`config.mk`:
```
export PLATFORM = ihp-sg13g2
export DESIGN_NAME = arbiter_rr16
export DESIGN_NICKNAME = d
export VERILOG_FILES = /design/src/rtl/arbiter_rr16.sv
export SDC_FILE = /design/constraint.sdc
export NUM_CORES = 1
export LEC_CHECK = 0
export BUFFER_PORTS_ARGS = -buffer_cell sg13g2_buf_2
export CAP_MARGIN = 15
export CORE_ASPECT_RATIO = 1.2
export CORE_MARGIN = 35
export CORE_UTILIZATION = 48
export DETAILED_ROUTE_END_ITERATION = 10
export GPL_TIMING_DRIVEN = 0
export PLACE_DENSITY = 0.74
export RECOVER_POWER = 25
export SLEW_MARGIN = 20
export SYNTH_ARGS = -nofsm -noshare
export SYNTH_HDL_FRONTEND = slang
export SYNTH_SLANG_ARGS = --single-unit
export TNS_END_PERCENT = 1
```
`constraint.sdc`:
```
create_clock -name clk -period 3.6 [get_ports clk]
set_input_delay 0.72 -clock clk [delete_from_list [all_inputs] [get_ports clk]]
set_output_delay 0.72 -clock clk [all_outputs]
set_load 0.1 [all_outputs]
```
`src/rtl/arbiter_rr16.sv`:
```
// -----------------------------------------------------------------------------
// arbiter_rr16 : 16-way round-robin arbiter with bounded grant hold time.
//
// A single grant is issued at a time. The winner is the first set request bit
// found scanning upward (with wrap) from the index just after the previous
// winner. A grant ends when the holder signals done, drops its request, or
// has held the grant for MAX_HOLD cycles (forced release, flagged by timeout).
// Every grant is followed by one RELEASE cycle and one IDLE cycle.
//
// Ports
//   clk           in   1   rising-edge clock
//   rst           in   1   synchronous active-high reset
//   enable        in   1   permits new grants (does not cut an active grant)
//   req           in  16   request vector, bit i = requester i
//   done          in   1   current holder finished
//   grant_onehot  out 16   registered one-hot grant, zero when no grant
//   grant_idx     out  4   registered index of the granted requester
//   grant_valid   out  1   grant active
//   timeout       out  1   one-cycle pulse on forced release
//
// state   | meaning
// --------+-----------------------------------------------------------
// IDLE    | no grant; arbitrate when enable=1 and any request present
// GRANT   | grant held; count hold cycles, watch done / req / limit
// RELEASE | one dead cycle after a grant, outputs cleared
// -----------------------------------------------------------------------------
module arbiter_rr16 #(
  parameter int MAX_HOLD = 16
) (
  input  logic        clk,
  input  logic        rst,
  input  logic        enable,
  input  logic [15:0] req,
  input  logic        done,
  output logic [15:0] grant_onehot,
  output logic [3:0]  grant_idx,
  output logic        grant_valid,
  output logic        timeout
);

  localparam int CW = $clog2(MAX_HOLD + 1);
  localparam logic [CW-1:0] HOLD_MAX = CW'(MAX_HOLD);

  typedef enum logic [1:0] {
    S_IDLE,
    S_GRANT,
    S_RELEASE
  } state_t;

  state_t        r_state, w_state_nxt;
  logic [CW-1:0] r_hold, w_hold_nxt;
  logic [3:0]    r_last_idx, w_last_idx_nxt;
  logic [15:0]   r_grant_onehot, w_grant_onehot_nxt;
  logic [3:0]    r_grant_idx, w_grant_idx_nxt;
  logic          r_grant_valid, w_grant_valid_nxt;
  logic          r_timeout, w_timeout_nxt;

  logic          w_found;
  logic [3:0]    w_win;
  logic          w_hold_full;
  logic          w_holder_req;

  // Rotating priority search: candidates last+1, last+2, ... last+16 (mod 16);
  // 4-bit addition supplies the wrap from 15 to 0.
  always_comb begin : rr_search
    logic [3:0] cand;
    w_found = 1'b0;
    w_win   = r_last_idx;
    cand    = r_last_idx;
    for (int k = 1; k <= 16; k++) begin
      cand = r_last_idx + 4'(k);
      if (!w_found && req[cand]) begin
        w_found = 1'b1;
        w_win   = cand;
      end
    end
  end

  assign w_hold_full  = (r_hold == HOLD_MAX);
  assign w_holder_req = req[r_grant_idx];

  always_comb begin
    w_state_nxt        = r_state;
    w_hold_nxt         = r_hold;
    w_last_idx_nxt     = r_last_idx;
    w_grant_onehot_nxt = r_grant_onehot;
    w_grant_idx_nxt    = r_grant_idx;
    w_grant_valid_nxt  = r_grant_valid;
    w_timeout_nxt      = 1'b0;

    case (r_state)
      S_IDLE: begin
        if (enable && w_found) begin
          w_state_nxt        = S_GRANT;
          w_grant_valid_nxt  = 1'b1;
          w_grant_idx_nxt    = w_win;
          w_grant_onehot_nxt = 16'd1 << w_win;
          w_last_idx_nxt     = w_win;
          w_hold_nxt         = CW'(1);
        end
      end

      S_GRANT: begin
        if (done || !w_holder_req || w_hold_full) begin
          w_state_nxt        = S_RELEASE;
          w_grant_valid_nxt  = 1'b0;
          w_grant_onehot_nxt = '0;
          w_hold_nxt         = '0;
          // Only a release caused purely by the hold limit counts as timeout.
          w_timeout_nxt      = w_hold_full && !done && w_holder_req;
        end else begin
          w_hold_nxt = r_hold + CW'(1);
        end
      end

      S_RELEASE: begin
        w_state_nxt = S_IDLE;
      end

      default: begin
        w_state_nxt        = S_IDLE;
        w_grant_valid_nxt  = 1'b0;
        w_grant_onehot_nxt = '0;
        w_hold_nxt         = '0;
      end
    endcase
  end

  always_ff @(posedge clk) begin
    if (rst) begin
      r_state        <= S_IDLE;
      r_hold         <= '0;
      r_last_idx     <= 4'hF;
      r_grant_onehot <= '0;
      r_grant_idx    <= '0;
      r_grant_valid  <= 1'b0;
      r_timeout      <= 1'b0;
    end else begin
      r_state        <= w_state_nxt;
      r_hold         <= w_hold_nxt;
      r_last_idx     <= w_last_idx_nxt;
      r_grant_onehot <= w_grant_onehot_nxt;
      r_grant_idx    <= w_grant_idx_nxt;
      r_grant_valid  <= w_grant_valid_nxt;
      r_timeout      <= w_timeout_nxt;
    end
  end

  assign grant_onehot = r_grant_onehot;
  assign grant_idx    = r_grant_idx;
  assign grant_valid  = r_grant_valid;
  assign timeout      = r_timeout;

endmodule

```
`ihp-sg13g2_excerpts/config.mk`:
```
# Some lines of ihp-sg13g2/config.mk
# A value set with ?= is a default, which the design's own settings replace.
export DONT_USE_CELLS += \
sg13g2_lgcp_1 \
sg13g2_sighold \
sg13g2_slgcp_1 \
sg13g2_dfrbp_2
export MIN_ROUTING_LAYER    ?= Metal2
export MAX_ROUTING_LAYER    ?= Metal5
```
`ihp-sg13g2_excerpts/tech.lef`:
```
# Some lines of ihp-sg13g2/lef/sg13g2_tech.lef
LAYER Metal2
  TYPE ROUTING ;
  DIRECTION VERTICAL ;
  PITCH 0.48 ;
  WIDTH 0.20 ;
END Metal2
LAYER Metal3
  TYPE ROUTING ;
  DIRECTION HORIZONTAL ;
  PITCH 0.42 ;
  WIDTH 0.20 ;
END Metal3
LAYER Metal4
  TYPE ROUTING ;
  DIRECTION VERTICAL ;
  PITCH 0.48 ;
  WIDTH 0.20 ;
END Metal4
LAYER Metal5
  TYPE ROUTING ;
  DIRECTION HORIZONTAL ;
  PITCH 0.42 ;
  WIDTH 0.20 ;
END Metal5
# Some lines of ihp-sg13g2/lef/sg13g2_stdcell.lef
SITE CoreSite
  CLASS CORE ;
  SIZE 0.48 BY 3.78 ;
END CoreSite
```
`ihp-sg13g2_excerpts/setRC.tcl`:
```
# Some lines of ihp-sg13g2/setRC.tcl
# kohm/um and pF/um, for estimates until the routed wires are extracted.
set_layer_rc -layer Metal2 -resistance 2.53519E-03 -capacitance 1.69121E-04
set_layer_rc -layer Metal3 -resistance 1.54329E-03 -capacitance 1.82832E-04
set_layer_rc -layer Metal4 -resistance 6.31424E-04 -capacitance 1.66454E-04
set_layer_rc -layer Metal5 -resistance 6.84051E-04 -capacitance 8.57431E-05
set_wire_rc -signal -resistance 2.07259E-03 -capacitance 1.73072E-04
set_wire_rc -clock -resistance 2.48603E-03 -capacitance 1.44812E-04
```
`ihp-sg13g2_excerpts/cells.lib`:
```
/* An excerpt, not the whole library; the values are those that the flow read. Cells: for some kinds
   of gate, the type with the most instances after synthesis of run 1. It also covers part of the
   worst setup path after synthesis of run 1. Some of that path's arcs have their delay table, with
   only the index points near the path's slews and loads. Where several tables fit an arc's edges,
   the slowest sets its delay; tables that set no delay on this path are left out. Other cells,
   attributes and tables are omitted. */
/* ihp-sg13g2/lib/sg13g2_stdcell_typ_1p20V_25C.lib */
library (sg13g2_stdcell_typ_1p20V_25C) {
  delay_model : table_lookup;
  capacitive_load_unit (1,pf);
  leakage_power_unit : "1pW";
  time_unit : "1ns";
  voltage_unit : "1V";
  nom_temperature : 25;
  nom_voltage : 1.2;
  operating_conditions (sg13g2_stdcell_typ_1p20V_25C) {
    process : 1;
    temperature : 25;
    voltage : 1.2;
  }
  lu_table_template (TIMING_DELAY_7x7ds1) {
    variable_1 : input_net_transition;
    variable_2 : total_output_net_capacitance;
  }
  cell (sg13g2_a21o_1) {
    area : 12.7008;
    pin (X) {
      direction : "output";
      function : "((A1*A2)+B1)";
      max_capacitance : 0.3;
      timing () {
        related_pin : "A2";
        timing_sense : positive_unate;
        timing_type : combinational;
        when : "!B1";
        cell_fall (TIMING_DELAY_7x7ds1) {
          index_1 ("0.0186, 0.0966");
          index_2 ("0.001, 0.0234, 0.039");
          values ( \
            "0.100553, 0.165033, 0.201213", \
            "0.131804, 0.196942, 0.23306" \
          );
        }
      }
    }
    pin (A1) {
      direction : "input";
      capacitance : 0.00271758;
    }
    pin (A2) {
      direction : "input";
      capacitance : 0.00280734;
    }
    pin (B1) {
      direction : "input";
      capacitance : 0.00263163;
    }
  }
  cell (sg13g2_and3_2) {
    area : 12.7008;
    pin (X) {
      direction : "output";
      function : "(A*B*C)";
      max_capacitance : 0.6;
      timing () {
        related_pin : "B";
        timing_sense : positive_unate;
        timing_type : combinational;
        cell_rise (TIMING_DELAY_7x7ds1) {
          index_1 ("0.174, 0.3294");
          index_2 ("0.001, 0.0468");
          values ( \
            "0.179479, 0.270298", \
            "0.220003, 0.314374" \
          );
        }
      }
    }
    pin (A) {
      direction : "input";
      capacitance : 0.00255446;
    }
    pin (B) {
      direction : "input";
      capacitance : 0.00252396;
    }
    pin (C) {
      direction : "input";
      capacitance : 0.00252784;
    }
  }
  cell (sg13g2_buf_1) {
    area : 7.2576;
    cell_leakage_power : 110.317;
    pin (X) {
      direction : "output";
      function : "A";
      max_capacitance : 0.3;
    }
    pin (A) {
      direction : "input";
      capacitance : 0.00226339;
    }
  }
  cell (sg13g2_buf_2) {
    area : 9.072;
    pin (X) {
      direction : "output";
      function : "A";
      max_capacitance : 0.6;
      timing () {
        related_pin : "A";
        timing_sense : positive_unate;
        timing_type : combinational;
        cell_fall (TIMING_DELAY_7x7ds1) {
          index_1 ("0.0186, 0.0966, 0.174");
          index_2 ("0.001, 0.0468");
          values ( \
            "0.0610477, 0.122568", \
            "0.0973287, 0.160149", \
            "0.121182, 0.185907" \
          );
        }
      }
    }
    pin (A) {
      direction : "input";
      capacitance : 0.00261926;
    }
  }
  cell (sg13g2_mux2_1) {
    area : 18.144;
    pin (X) {
      direction : "output";
      function : "(!S*A0)+(S*A1)";
      max_capacitance : 0.3;
      timing () {
        related_pin : "A0";
        timing_sense : positive_unate;
        timing_type : combinational;
        cell_fall (TIMING_DELAY_7x7ds1) {
          index_1 ("0.0186, 0.0966");
          index_2 ("0.001, 0.0234");
          values ( \
            "0.0971854, 0.171616", \
            "0.128783, 0.204304" \
          );
        }
      }
    }
    pin (A0) {
      direction : "input";
      capacitance : 0.00278055;
    }
    pin (A1) {
      direction : "input";
      capacitance : 0.00288461;
    }
    pin (S) {
      direction : "input";
      capacitance : 0.00505031;
    }
  }
  cell (sg13g2_mux4_1) {
    area : 38.1024;
    cell_leakage_power : 464.975;
    pin (X) {
      direction : "output";
      function : "(A0*(!S0*!S1))+(A1*(S0*!S1))+(A2*(!S0*S1))+(A3*(S0*S1))";
      max_capacitance : 0.3;
    }
    pin (A0) {
      direction : "input";
      capacitance : 0.0027824;
    }
    pin (A1) {
      direction : "input";
      capacitance : 0.00275974;
    }
    pin (A2) {
      direction : "input";
      capacitance : 0.00278105;
    }
    pin (A3) {
      direction : "input";
      capacitance : 0.00284281;
    }
    pin (S0) {
      direction : "input";
      capacitance : 0.00824878;
    }
    pin (S1) {
      direction : "input";
      capacitance : 0.00501805;
    }
  }
  cell (sg13g2_nand2_1) {
    area : 7.2576;
    cell_leakage_power : 81.2456;
    pin (Y) {
      direction : "output";
      function : "!(A*B)";
      max_capacitance : 0.3;
    }
    pin (A) {
      direction : "input";
      capacitance : 0.00288593;
    }
    pin (B) {
      direction : "input";
      capacitance : 0.00297812;
    }
  }
  cell (sg13g2_nand4_1) {
    area : 10.8864;
    pin (Y) {
      direction : "output";
      function : "!(A*B*C*D)";
      max_capacitance : 0.3;
      timing () {
        related_pin : "B";
        timing_sense : negative_unate;
        timing_type : combinational;
        cell_fall (TIMING_DELAY_7x7ds1) {
          index_1 ("0.0966, 0.174, 0.3294");
          index_2 ("0.001, 0.0234");
          values ( \
            "0.0971045, 0.281225", \
            "0.115536, 0.311595", \
            "0.142168, 0.366828" \
          );
        }
      }
    }
    pin (A) {
      direction : "input";
      capacitance : 0.00287103;
    }
    pin (B) {
      direction : "input";
      capacitance : 0.00301034;
    }
    pin (C) {
      direction : "input";
      capacitance : 0.00302907;
    }
    pin (D) {
      direction : "input";
      capacitance : 0.00299934;
    }
  }
  cell (sg13g2_nor4_2) {
    area : 21.7728;
    pin (Y) {
      direction : "output";
      function : "!(A+B+C+D)";
      max_capacitance : 0.6;
      timing () {
        related_pin : "A";
        timing_sense : negative_unate;
        timing_type : combinational;
        cell_rise (TIMING_DELAY_7x7ds1) {
          index_1 ("0.0186, 0.0966");
          index_2 ("0.001, 0.0468");
          values ( \
            "0.111204, 0.386114", \
            "0.13666, 0.41212" \
          );
        }
      }
    }
    pin (A) {
      direction : "input";
      capacitance : 0.00575888;
    }
    pin (B) {
      direction : "input";
      capacitance : 0.00571716;
    }
    pin (C) {
      direction : "input";
      capacitance : 0.00567206;
    }
    pin (D) {
      direction : "input";
      capacitance : 0.00553397;
    }
  }
  cell (sg13g2_o21ai_1) {
    area : 9.072;
    cell_leakage_power : 126.64;
    pin (Y) {
      direction : "output";
      function : "!((A1+A2)*B1)";
      max_capacitance : 0.3;
      timing () {
        related_pin : "A1";
        timing_sense : negative_unate;
        timing_type : combinational;
        cell_fall (TIMING_DELAY_7x7ds1) {
          index_1 ("0.0186, 0.0966");
          index_2 ("0.001, 0.0234");
          values ( \
            "0.0463427, 0.141384", \
            "0.0732122, 0.176555" \
          );
        }
      }
    }
    pin (A1) {
      direction : "input";
      capacitance : 0.00337155;
    }
    pin (A2) {
      direction : "input";
      capacitance : 0.0033406;
    }
    pin (B1) {
      direction : "input";
      capacitance : 0.00320963;
    }
  }
}
```
# Word level (Yosys, flattened, before mapping)
# Index checks and enable logic that the tools add are counted.
# op_classes
addsub,16
order_cmp,17
eq_ne,5
shift,1
muxes,78
bitwise_logic,3
n_reduce_logical,43
# ops
cell,n
4-bit by 5-bit < comparator with 1-bit output (second input constant),17
1-bit binary-select mux with 4-bit select,17
4-bit 2-to-1 mux,16
16-bit case mux with 3 select lines,1
1-bit 2-to-1 mux,35
4-bit adder (second input constant),8
16-bit 2-to-1 mux,2
1-bit logical AND,18
1-bit zero test,17
4-bit by 3-bit adder with 4-bit output (second input constant),4
1-bit by 4-bit left shift with 16-bit output (first input constant),1
5-bit case mux with 3 select lines,1
5-bit 2-to-1 mux,2
4-bit by 2-bit adder with 4-bit output (second input constant),2
2-bit AND reduction,3
5-bit by 1-bit adder with 5-bit output (second input constant),1
5-bit == test (second input constant),1
4-bit by 1-bit adder with 4-bit output (second input constant),1
2-bit 2-to-1 mux,2
2-bit inequality test (second input constant),2
2-bit case mux with 2 select lines,1
1-bit NOT,3
1-bit case mux with 3 select lines,1
3-bit AND reduction,1
5 further kinds,6
# totals
reg_bits,33
output_inout_bits,22
wordCells,170

# Logic depth before layout (Yosys ltp)
# Gate-level depths: netlist of run 1.
# logic_depth
word_depth,52
depth_mapped,17
mapped_depth_nobuf,11

# Worst setup path before layout of run 1
# Ideal clock, no wire load.
# synth_path
path_kind,in2reg
startpoint,input port req[1]
endpoint,register r_grant_onehot[0] (netlist: grant_onehot[0])
setup_time_ns,0.135
t_arrival_ns,2.696
t_required_ns,3.465
slack_ns,0.769
path_stages,14
cell_sequence,buf_2 > mux2_1 > a221oi_1 > nand4_1 > buf_2 > a21o_1 > buf_4 > nor4_2 > and3_2 > and2_2 > o21ai_1 > o21ai_1 > nand4_1 > o21ai_1
# synth_via
elab_chain_cells,51
elab_cells_between_ends,106
# synth_rtl
element,line_no,source
from (decl),33,"input logic [15:0] req,"
1-bit binary-select mux with 4-bit select,72,if (!w_found && req[cand]) begin
1-bit 2-to-1 mux (not written as such),72,
1-bit 2-to-1 mux,72,
1-bit zero test,72,
1-bit logical AND,72,
1-bit 2-to-1 mux,72,
1-bit zero test,72,
1-bit logical AND,72,
(+35 left out),-,
1-bit logical AND,72,
1-bit 2-to-1 mux,72,
1-bit zero test,72,
1-bit logical AND,72,
4-bit 2-to-1 mux / 1-bit 2-to-1 mux (equally long branches),72,
1-bit by 4-bit left shift with 16-bit output / 1-bit logical AND (equally long branches),"97, 93",
16-bit 2-to-1 mux / 2-bit inequality test (equally long branches),-,
16-bit case mux with 3 select lines / 3-bit AND reduction (equally long branches),-,
to (signal assigned),142,r_grant_onehot <= w_grant_onehot_nxt;
to (decl),53,"logic [15:0] r_grant_onehot, w_grant_onehot_nxt;"
# Parallel ways exist; a longest one is shown, timed or not. The select of a mux whose other input is x is not followed.
# A chain may end at the register's enable or synchronous reset.

# Final worst setup path of run 1
# layout_path
startpoint,register r_last_idx[1]
endpoint,register r_grant_onehot[11] (netlist: grant_onehot[11])
# layout_via
elab_chain_cells,52
elab_cells_between_ends,115
# layout_rtl
element,line_no,source
from (decl),52,"logic [3:0] r_last_idx, w_last_idx_nxt;"
from (signal assigned),141,r_last_idx <= w_last_idx_nxt;
4-bit by 1-bit adder with 4-bit output,71,cand = r_last_idx + 4'(k);
1-bit binary-select mux with 4-bit select,72,
1-bit 2-to-1 mux (not written as such),72,
1-bit 2-to-1 mux,72,
1-bit zero test,72,
1-bit logical AND,72,
1-bit 2-to-1 mux,72,
1-bit zero test,72,
(+36 left out),-,
1-bit logical AND,72,
1-bit 2-to-1 mux,72,
1-bit zero test,72,
1-bit logical AND,72,
4-bit 2-to-1 mux / 1-bit 2-to-1 mux (equally long branches),72,
1-bit by 4-bit left shift with 16-bit output / 1-bit logical AND (equally long branches),"97, 93",
16-bit 2-to-1 mux / 2-bit inequality test (equally long branches),-,
16-bit case mux with 3 select lines / 3-bit AND reduction (equally long branches),-,
# Parallel ways exist; a longest one is shown, timed or not. The select of a mux whose other input is x is not followed.

# The excerpt's cells in the synthesized netlist of run 1
# synth_cell_usage
lib_cell,n,area_um2
nand2_1,64,464.5
o21ai_1,55,499.0
mux4_1,43,1638.4
buf_1,39,283.0
mux2_1,36,653.2
nand4_1,14,152.4
buf_2,13,117.9
a21o_1,11,139.7
nor4_2,2,43.5
and3_2,1,12.7
types not in the excerpt (26),276,4056.4
all cells,554,8060.8

# Slew, load and delay along the worst setup path after synthesis of run 1
# Ideal clock, no wire load.
# synth_launch
path_kind,in2reg
port_arrival_ns,0.7200
# synth_arcs
lib_cell,arc,edges,input_slew_ns,fanout,output_load_pF,cell_delay_ns
buf_2,A -> X,fall -> fall,0.0000,10,0.0278,0.0882
mux2_1,A0 -> X,fall -> fall,0.0541,4,0.0116,0.1472
a221oi_1,B1 -> Y,fall -> rise,0.0600,4,0.0118,0.2076
nand4_1,B -> Y,rise -> fall,0.2160,1,0.0026,0.1371
buf_2,A -> X,fall -> fall,0.0915,5,0.0145,0.1135
a21o_1,A2 -> X,fall -> fall,0.0374,1,0.0036,0.1154
buf_4,A -> X,fall -> fall,0.0297,6,0.0201,0.0810
nor4_2,A -> Y,fall -> rise,0.0306,9,0.0270,0.2714
and3_2,B -> X,rise -> rise,0.2900,4,0.0116,0.2313
and2_2,A -> X,rise -> rise,0.0560,2,0.0092,0.1135
o21ai_1,A1 -> Y,rise -> fall,0.0386,1,0.0031,0.0624
o21ai_1,B1 -> Y,fall -> rise,0.0499,4,0.0127,0.0804
nand4_1,B -> Y,rise -> fall,0.1626,4,0.0126,0.2136
o21ai_1,A2 -> Y,fall -> rise,0.1829,1,0.0014,0.1136
# synth_capture
t_arrival_ns,2.6961
t_required_ns,3.4654
slack_ns,0.7693

==> results of run 1 <==
-- placed cells by master, fill, tap and decap left out, drive strengths merged, types with 5 or more instances in the layout --
cell type	Yosys	final
buf	60	149
nand2	66	66
o21ai	55	55
mux4	43	43
inv	34	41
mux2	36	36
a21oi	33	33
dfrbpq	33	33
tiehi	1	33
nor2b	23	23
nand3	20	20
and2	19	19
a22oi	15	15
nand4	14	14
xnor2	12	12
nor2	12	12
a221oi	12	12
nand2b	11	11
a21o	11	11
nor3	10	10
and3	8	8
nand3b	6	6
or2	6	6
nor4	5	5
-- Yosys cell counts, drive strengths merged, types with 14 or more instances --
cell | count | area, µm²
a21oi | 33 | 299
a22oi | 15 | 163
and2 | 19 | 174
buf | 60 | 597
dfrbpq | 33 | 1620
inv | 34 | 185
mux2 | 36 | 653
mux4 | 43 | 1640
nand2 | 66 | 486
nand3 | 20 | 181
nand4 | 14 | 152
nor2b | 23 | 209
o21ai | 55 | 499
-- report_power, final --
group          total [mW]  switching [mW]  internal [mW]
registers           0.637          0.0287          0.608
logic                2.50            1.46           1.04
clock network       0.189          0.0912         0.0972
total                3.33            1.58           1.74
-- sequential cells by signal, indices dropped and copies added (netlist names) --
name	flops
grant_valid	1
grant_idx	4
timeout	1
r_hold	5
grant_onehot	16
r_state	2
r_last_idx	4
-- how the worst max path moves through the flow --
stage / from / endpoint / slack (ns)
final: r_last_idx[1]$_SDFFE_PP1P_ / grant_onehot[11]$_SDFFE_PP0P_ / 0.29
after global routing: r_last_idx[1]$_SDFFE_PP1P_ / grant_onehot[1]$_SDFFE_PP0P_ / 0.08
after CTS: r_last_idx[1]$_SDFFE_PP1P_ / grant_onehot[11]$_SDFFE_PP0P_ / 0.01
after detailed placement: r_last_idx[1]$_SDFFE_PP1P_ / grant_onehot[1]$_SDFFE_PP0P_ / -0.02
after global placement: req[4] / grant_onehot[1]$_SDFFE_PP0P_ / 0.09
after floorplan: req[1] / grant_onehot[0]$_SDFFE_PP0P_ / 0.77
-- per-layer routing --
layer	part of all wire	global-route usage	vias up	wire length, µm
Metal5	0.00027	0	-	6
Metal4	0.13	0.0116	2	2970
Metal3	0.40	0.104	360	8810
Metal2	0.47	0.184	2244	10300
Metal1	-	-	2305	-
-- stage by stage --
step / worst slack, ns / TNS (ns)
final: 0.289 / 0
after global routing: 0.0805 / 0
after CTS: 0.0104 / 0
after detailed placement: -0.0215 / -0.0215
after global placement: 0.0901 / 0
after floorplan: 0.769 / 0
-- logic make-up (layout without fill, tap and decap cells) --
logic type | count (synthesis) | count (layout) | share of synthesized area
other cells | 1 | 33 | 0.000900
xor+xnor | 14 | 14 | 0.0252
buf+inv | 94 | 190 | 0.0970
mux | 79 | 79 | 0.284
simple gates | 207 | 207 | 0.234
flops | 33 | 33 | 0.201
compound gates | 126 | 126 | 0.158
-- repair_timing --
action	CTS	global route
gates resized for setup	0	3
hold buffers	0	0
endpoints found under the setup margin	2	27
setup buffers	1	2
gates cloned	0	0
pin swaps	1	1
-- worst min-delay path, cell delays in order (launching register included) --
cell and delay, ns:
dfrbpq_1 0.18, nand2_1 0.04, o21ai_1 0.04
-- layout make-up --
cell class | instances | area (µm²) | area share
flip-flops and latches | 33 | 1620 | 0.178
inverters | 34 | 185 | 0.0204
plain buffers | 60 | 597 | 0.0657
tie cells | 33 | 240 | 0.0263
clock buffers | 9 | 131 | 0.0144
clock inverters | 7 | 38.1 | 0.00419
repair buffers | 80 | 630 | 0.0692
multi-input cells | 426 | 5660 | 0.622
==> metrics.txt, run 1 <==
Crit. path cell count 19; number of global-route vias before repair 4671; DR pass1 iterations 4; I/O Buffers 32; post-synthesis instance total 554; Critical path buffers and inverters 10; Worst Hold End grant_onehot[15]$_SDFFE_PP0P_; GRT Total Usage 0.0724; worst r2r src r_last_idx[1]$_SDFFE_PP1P_; Reg2Reg Depth 19; Routed Antenna Nets 0; CORE AREA 16100 µm²; Final Cell Area 9090 µm²; layout net count 697; Seq/Total Area, Yosys 0.201; clk sink count 33; Placed Area 8910 µm²; Final Hold Viols 0; average cell area after synthesis 14.6 µm²; WL per Instance 32.4 µm; CP max stage cell nand4_1; maximum buffer depth of the clock tree 2; Rel. slew slack 0.825; Non-Filler Instances 682; f_max 0.302 GHz; # diodes 0; CP delay by family, top buffers and inverters; dominant synthesized flop cell dfrbpq_1; Post-DP HPWL 18600 µm; filler instances 921; Die Wd 188 µm; final WL 22100 µm; P_leak 479 nW; Rows 36; Final min period 3.31 ns; Initial Util 0.502; count of pins over their slew limit 0; CTS H-tree lvls 3; Starting DRT DRC Count 436; max-cap violations 0; kind of end point of the critical path flop; Cell Area, Synth 8060 µm²; Final setup viols 0; Congestion Overflow GR 0; slowest cell delay on critical path 0.29 ns; routability cong. 0.529; Yosys cell types 36; total power 3.33 mW; CP most frequent cell buf_2; layout cell share with drive strength beyond 1 0.0880; CTS tree done; hold_sp grant_onehot[15]$_SDFFE_PP0P_; area grow syn2layout 12.8%; Tightest Hold Check Type reg2reg; Worst EP required 3.68 ns; Skew-Pair Late Insertion Delay 0.23 ns; Max VDD drop 6470 µV; number of buffers created by CTS 9; Worst-path clk slew 0.04 ns; reg2reg end grant_onehot[11]$_SDFFE_PP0P_; startpoint types flop; initial antenna violation count 0; Worst Hold Depth 2; Seq cells post-synth 33; clock root buffer buf_4; cell count after placement 663; global-route wire length before repair 33400 µm; via count 4911; Synth Warn # 1; CP cell instances buf_8, buf_16, buf_2, buf_16, buf_2, buf_2, buf_1, mux4_1, a221oi_1, buf_2, nand4_1, nor4_2, buf_1, and3_1, buf_2, a221oi_1, nor4_2, nand4_1, o21ai_1; Well Taps 0; CP Class reg2reg; max-fanout violation count 0; Worst Hold Slack 0.285 ns; Finished Core Util 0.566; worst-margin pin slew 0.438 ns; Ports 42; die area 39900 µm²; period utilization 0.920; drt drc 0; Critical Path AT 3.39 ns; Die Y 212 µm; R2R Setup Slk 0.29 ns; pwr/cell area 366 nW/µm²; clk_skew 0.00271 ns; pin count of the biggest net entering global routing 9; drt via density 7.20; crit-path max FO 8; status finished clean; RSZ-0062 raised after global routing no
Power figures use the tool's default switching activity.
==> run 2: changes to the inputs <==
Settings changed: SETUP_SLACK_MARGIN set to 0.3.
==> run 2 against run 1 <==
Sequential share of layout area down 0.092 points. Largest power group unchanged. Via count increased by 0.90%. Clock skew hardly changed. Total power increased by 0.58%. Clock power hardly changed. Largest cell class unchanged. Critical endpoint is now grant_onehot[4]$_SDFFE_PP0P_. Critical path depth is 4 lower. Routed wire length is 0.60% higher. Register-to-register slack gained 0.18 ns.
==> metrics.txt, run 2 (synthesis gave the netlist of run 1 again) <==
status finished clean; P_leak 476 nW (-0.60%); number of global-route vias before repair 4670 (-0.021%); multi-input logic area 5660 µm² (about the same); Tightest Hold Check Type reg2reg; clock root buffer buf_4; Critical Path AT 3.25 ns (-0.14 ns); area grow syn2layout 13.4%; most frequent cells in the layout buf_1, nand2_1, o21ai_1; CTS H-tree lvls 3 (unchanged); I/O Buffers 32 (unchanged); drt via density 7.23 (+0.45%); clk sink count 33 (unchanged); routability cong. 0.529 (unchanged); most common cell after layout, fill and taps aside buf_1; Ports 42 (unchanged); pwr/cell area 366 nW/µm² (about the same); Non-Filler Instances 685 (+0.44%); max reg flops 16 (unchanged); filler instances 922 (+0.11%); Worst EP required 3.69 ns (about the same); period utilization 0.879 (-0.0407); pin count of the biggest net entering global routing 9 (unchanged); CTS Hold Bufs 0 (unchanged); Metal4 wire length 2970 µm (+0.24%); f_max 0.316 GHz (+4.6%); layout cell share with drive strength beyond 1 0.101 (+0.0128); Starting DRT DRC Count 424 (-2.8%); CP max stage cell mux4_1; maximum buffer depth of the clock tree 2 (unchanged); Comb pwr share 0.753 (about the same); Final setup viols 0 (unchanged); Rel. slew slack 0.825 (about the same); Flop pwr share 0.190 (about the same); CP cell instances buf_2, buf_1, buf_1, inv_1, mux4_1, mux4_1, nand4_1, nor4_2, buf_2, nand4_1, nand4_1, a221oi_1, xnor2_1, nand2_1, o21ai_1; count of pins over their slew limit 0 (unchanged); final WL 22200 µm (+0.60%); Die Wd 188 µm (unchanged); Skew-Pair Late Insertion Delay 0.22 ns (about the same); CP Class in2reg; CORE AREA 16100 µm² (unchanged); kind of end point of the critical path flop; sw frac 0.475 (-0.000503); DR pass1 iterations 5 (+1); total power 3.35 mW (+0.58%); number of buffers created by CTS 9 (unchanged); Rows 36 (unchanged); final worst slack 0.435 ns (+0.147 ns); RSZ-0062 raised after global routing yes; global-route wire length before repair 33400 µm (about the same); Metal2 wire length 10400 µm (+0.79%); cell count after placement 663 (unchanged); FF+latch area 1620 µm² (unchanged); WL Metal3 8800 µm (-0.12%); via count 4955 (+0.90%); # diodes 0 (unchanged); slowest cell delay on critical path 0.28 ns (about the same); clk_skew 0.00259 ns (-0.000116 ns); Worst-path clk slew 0.04 ns (about the same); Max VDD drop 6410 µV (-0.95%); startpoint types input port; initial antenna violation count 0 (unchanged); worst-margin pin slew 0.438 ns (+0.00000119 ns); Routed Antenna Nets 0 (unchanged); GRT Total Usage 0.0725 (about the same); Die Y 212 µm (unchanged); drt drc 0 (unchanged); Initial Util 0.502 (unchanged); Well Taps 0 (unchanged); total internal power 1.76 mW (+0.68%); part of the power in the clock network 0.056 (about the same); die area 39900 µm² (unchanged); switching power 1.59 mW (+0.47%); Final Hold Viols 0 (unchanged); CTS tree done; crit-path max FO 8 (unchanged); CP most frequent cell nand4_1; max-cap violations 0 (unchanged); WL per Instance 32.4 µm (+0.16%); DP Worst Slack -0.0215 ns (unchanged); Finished Core Util 0.569 (+0.00294); layout net count 700 (+0.43%); Post-DP HPWL 18600 µm (unchanged); Congestion Overflow GR 0 (unchanged); Final min period 3.16 ns (-0.147 ns); max-fanout violation count 0 (unchanged)
## run 2: per-stage QoR
step	TNS, ns	area, µm²	hold slack, ns
floorplan	0	8290	0.291
finish	0	9140	0.285
detailed placement	-0.0215	8910	0.276
CTS	0	9110	0.288
global placement	0	8580	0.271
global route	0	9140	0.300
## run 2: timing repair
action / CTS / global route
pin swaps: 2 / 4
hold endpoints to repair: 0 / 0
setup buffers: 2 / 4
resized for setup: 3 / 8
setup endpoints to repair: 29 / 25
## run 2: final cells by class
| class | instances | share of cell area |
|---|---|---|
| Buffer | 60 | 0.0653 |
| Clock buffer | 9 | 0.0143 |
| Clock inverter | 7 | 0.00417 |
| Inverter | 34 | 0.0203 |
| Multi-Input combinational cell | 426 | 0.619 |
| Sequential cell | 33 | 0.177 |
| Tie cell | 33 | 0.0262 |
| Timing Repair Buffer | 83 | 0.0735 |
## run 2: power by group through the flow
stage               clock network (mW)  logic [mW]  registers [mW]
global placement                     0        2.36           0.641
floorplan                            0        1.68           0.855
global route                     0.210        2.70           0.643
finish                           0.189        2.52           0.637
detailed placement                   0        2.45           0.644
CTS                              0.196        2.46           0.638
## run 2: final timing paths
path / start / endpoint / slack (ns) / depth (start not counted)
setup reg to reg: r_last_idx[1]$_SDFFE_PP1P_ / grant_onehot[4]$_SDFFE_PP0P_ / 0.47 / 18
setup / recovery: req[13] / grant_onehot[4]$_SDFFE_PP0P_ / 0.44 / 15
hold / removal: grant_onehot[15]$_SDFFE_PP0P_ / grant_onehot[15]$_SDFFE_PP0P_ / 0.28 / 2
hold reg to reg: grant_onehot[15]$_SDFFE_PP0P_ / grant_onehot[15]$_SDFFE_PP0P_ / 0.28 / 2
## run 2: routing by layer
| metal | global-route usage | share of wire |
|---|---|---|
| Metal5 | 0 | 0.0027 |
| Metal2 | 0.185 | 0.47 |
| Metal4 | 0.0116 | 0.13 |
| Metal3 | 0.104 | 0.40 |
## run 2: worst max-delay path: cells and delay by family
kind / cells / cell delay [ns]
XOR/XNOR: 1 / 0.22
multiplexers: 2 / 0.56
AND/OR/NAND/NOR: 5 / 0.84
buffers and inverters: 5 / 0.65
AO/OA/AOI/OAI: 2 / 0.25
==> run 3: changes to the inputs <==
Settings changed: CTS_BUF_LIST set to sg13g2_buf_8 sg13g2_buf_16, CTS_CLUSTER_DIAMETER set to 200.
==> run 3 against run 2 <==
Count of clock-buffer cells in the layout unchanged. Register-to-register slack is essentially flat. Critical path type unchanged. Sequential share of layout area is 0.33 points lower. Maximum frequency increased by 0.24%. Combinational power rose by 2%.
==> metrics.txt, run 3 (synthesis gave the netlist of run 1 again) <==
max reg flops 16 (unchanged); crit-path max FO 8 (unchanged); Worst EP required 3.64 ns (-0.05 ns); CTS Hold Bufs 0 (unchanged); Rows 36 (unchanged); Worst-path clk slew 0.03 ns (about the same); cell count after placement 663 (unchanged); Finished Core Util 0.579 (+0.0107); clk sink count 33 (unchanged); f_max 0.317 GHz (+0.24%); Worst Hold Depth 2 (unchanged); GRT Total Usage 0.0725 (about the same); Non-Filler Instances 696 (+1.6%); DR pass1 iterations 4 (-1); Congestion Overflow GR 0 (unchanged); FF+latch area 1620 µm² (unchanged); routability cong. 0.529 (unchanged); period utilization 0.877 (-0.00212); status finished clean; Routed Antenna Nets 0 (unchanged); Critical Path AT 3.19 ns (-0.06 ns); multi-input logic area 5670 µm² (about the same); Tightest Hold Check Type reg2reg; final worst slack 0.443 ns (+0.00763 ns); maximum buffer depth of the clock tree 2 (unchanged); worst-margin pin slew 0.435 ns (-0.00250 ns); kind of end point of the critical path flop; area grow syn2layout 15.5%; max-cap violations 0 (unchanged); most common cell after layout, fill and taps aside buf_1; Final setup viols 0 (unchanged); count of pins over their slew limit 0 (unchanged); clk_skew 0.00167 ns (-0.000921 ns); Rel. slew slack 0.826 (+0.000995); pwr/cell area 377 nW/µm² (+3.0%); die area 39900 µm² (unchanged); Metal2 wire length 10500 µm (+1.1%); Final min period 3.16 ns (-0.00763 ns); WL per Instance 32.2 µm (-0.89%); Die Y 212 µm (unchanged); Metal4 wire length 3020 µm (+1.7%); # diodes 0 (unchanged); number of buffers created by CTS 9 (unchanged); Worst Hold Slack 0.280 ns (-0.00450 ns); pin count of the biggest net entering global routing 9 (unchanged); RSZ-0062 raised after global routing yes; drt via density 7.22 (-0.23%); final WL 22400 µm (+0.70%); layout net count 711 (+1.6%); Well Taps 0 (unchanged); Initial Util 0.502 (unchanged); I/O Buffers 32 (unchanged); via count 5023 (+1.4%); CTS H-tree lvls 3 (unchanged); Skew-Pair Late Insertion Delay 0.17 ns (-0.05 ns); DP Worst Slack -0.0215 ns (unchanged); Reg2Reg Depth 19 (+1); Post-DP HPWL 18600 µm (unchanged); max-fanout violation count 0 (unchanged); startpoint types input port; Ports 42 (unchanged); WL Metal3 8780 µm (-0.17%); Max VDD drop 6290 µV (-1.8%); Final Hold Viols 0 (unchanged); most frequent cells in the layout buf_1, nand2_1, o21ai_1; CORE AREA 16100 µm² (unchanged); drt drc 0 (unchanged); initial antenna violation count 0 (unchanged); Die Wd 188 µm (unchanged); R2R Setup Slk 0.47 ns (about the same); CTS tree done; layout cell share with drive strength beyond 1 0.111 (+0.00990); number of global-route vias before repair 4692 (+0.47%); Starting DRT DRC Count 424 (unchanged); P_leak 471 nW (-1.1%); global-route wire length before repair 33500 µm (+0.34%); clock root buffer buf_8; filler instances 904 (-2.0%); CP Class in2reg
[run 3: cell count changes in the layout (fill, tap and decap cells not counted)]
cell / delta
mux2_2: +1
mux2_1: -1
buf_4: -10
buf_2: +7
nand2_1: -1
nand2_2: +1
buf_1: +5
buf_8: +9
[run 3: layout make-up]
| class | instances | share of cell area |
|---|---|---|
| Buffer | 60 | 0.0643 |
| Inverter | 34 | 0.0199 |
| Tie cell | 33 | 0.0257 |
| Sequential cell | 33 | 0.174 |
| Clock inverter | 7 | 0.00409 |
| Clock buffer | 9 | 0.0228 |
| Timing Repair Buffer | 94 | 0.0811 |
| Multi-Input combinational cell | 426 | 0.609 |
[run 3: path summary, 6_finish.rpt]
kind,from,end
max reg2reg,r_last_idx[1]$_SDFFE_PP1P_,grant_onehot[11]$_SDFFE_PP0P_
min,grant_onehot[10]$_SDFFE_PP0P_,grant_onehot[10]$_SDFFE_PP0P_
max,req[0],grant_onehot[11]$_SDFFE_PP0P_
min reg2reg,grant_onehot[10]$_SDFFE_PP0P_,grant_onehot[10]$_SDFFE_PP0P_
[run 3: layer usage]
layer	vias to the layer above	part of all wire	global-route usage
Metal5	-	0.0032	0
Metal4	14	0.14	0.0116
Metal3	384	0.39	0.104
Metal2	2293	0.47	0.185
Metal1	2332	-	-
[run 3: critical path, cell delays in order]
cell	delay, ns
buf_2	0.06
buf_1	0.12
buf_2	0.15
mux4_1	0.22
mux2_2	0.19
a221oi_1	0.23
nand4_1	0.20
nor4_2	0.22
buf_2	0.16
nand4_1	0.15
nand4_1	0.10
a221oi_1	0.11
xnor2_1	0.18
or2_1	0.14
buf_1	0.11
o21ai_1	0.11
[run 3: repair_timing]
item / CTS / global route
setup endpoints to repair: 29 / 25
setup buffers: 3 / 14
gates resized for setup: 3 / 16
pin swaps: 3 / 9
[run 3: where the power goes]
| part | total (mW) | internal, mW | switching, mW |
|---|---|---|---|
| registers | 0.640 | 0.610 | 0.0299 |
| logic | 2.58 | 1.08 | 1.50 |
| clock network | 0.296 | 0.189 | 0.107 |
[run 3: metrics by stage]
step	setup TNS [ns]	cell area (µm²)	power, mW
final	0	9310	3.51
after global routing	0	9310	3.70
after CTS	0	9190	3.41
after detailed placement	-0.0215	8910	3.09
after global placement	0	8580	3.00
after floorplan	0	8290	2.53
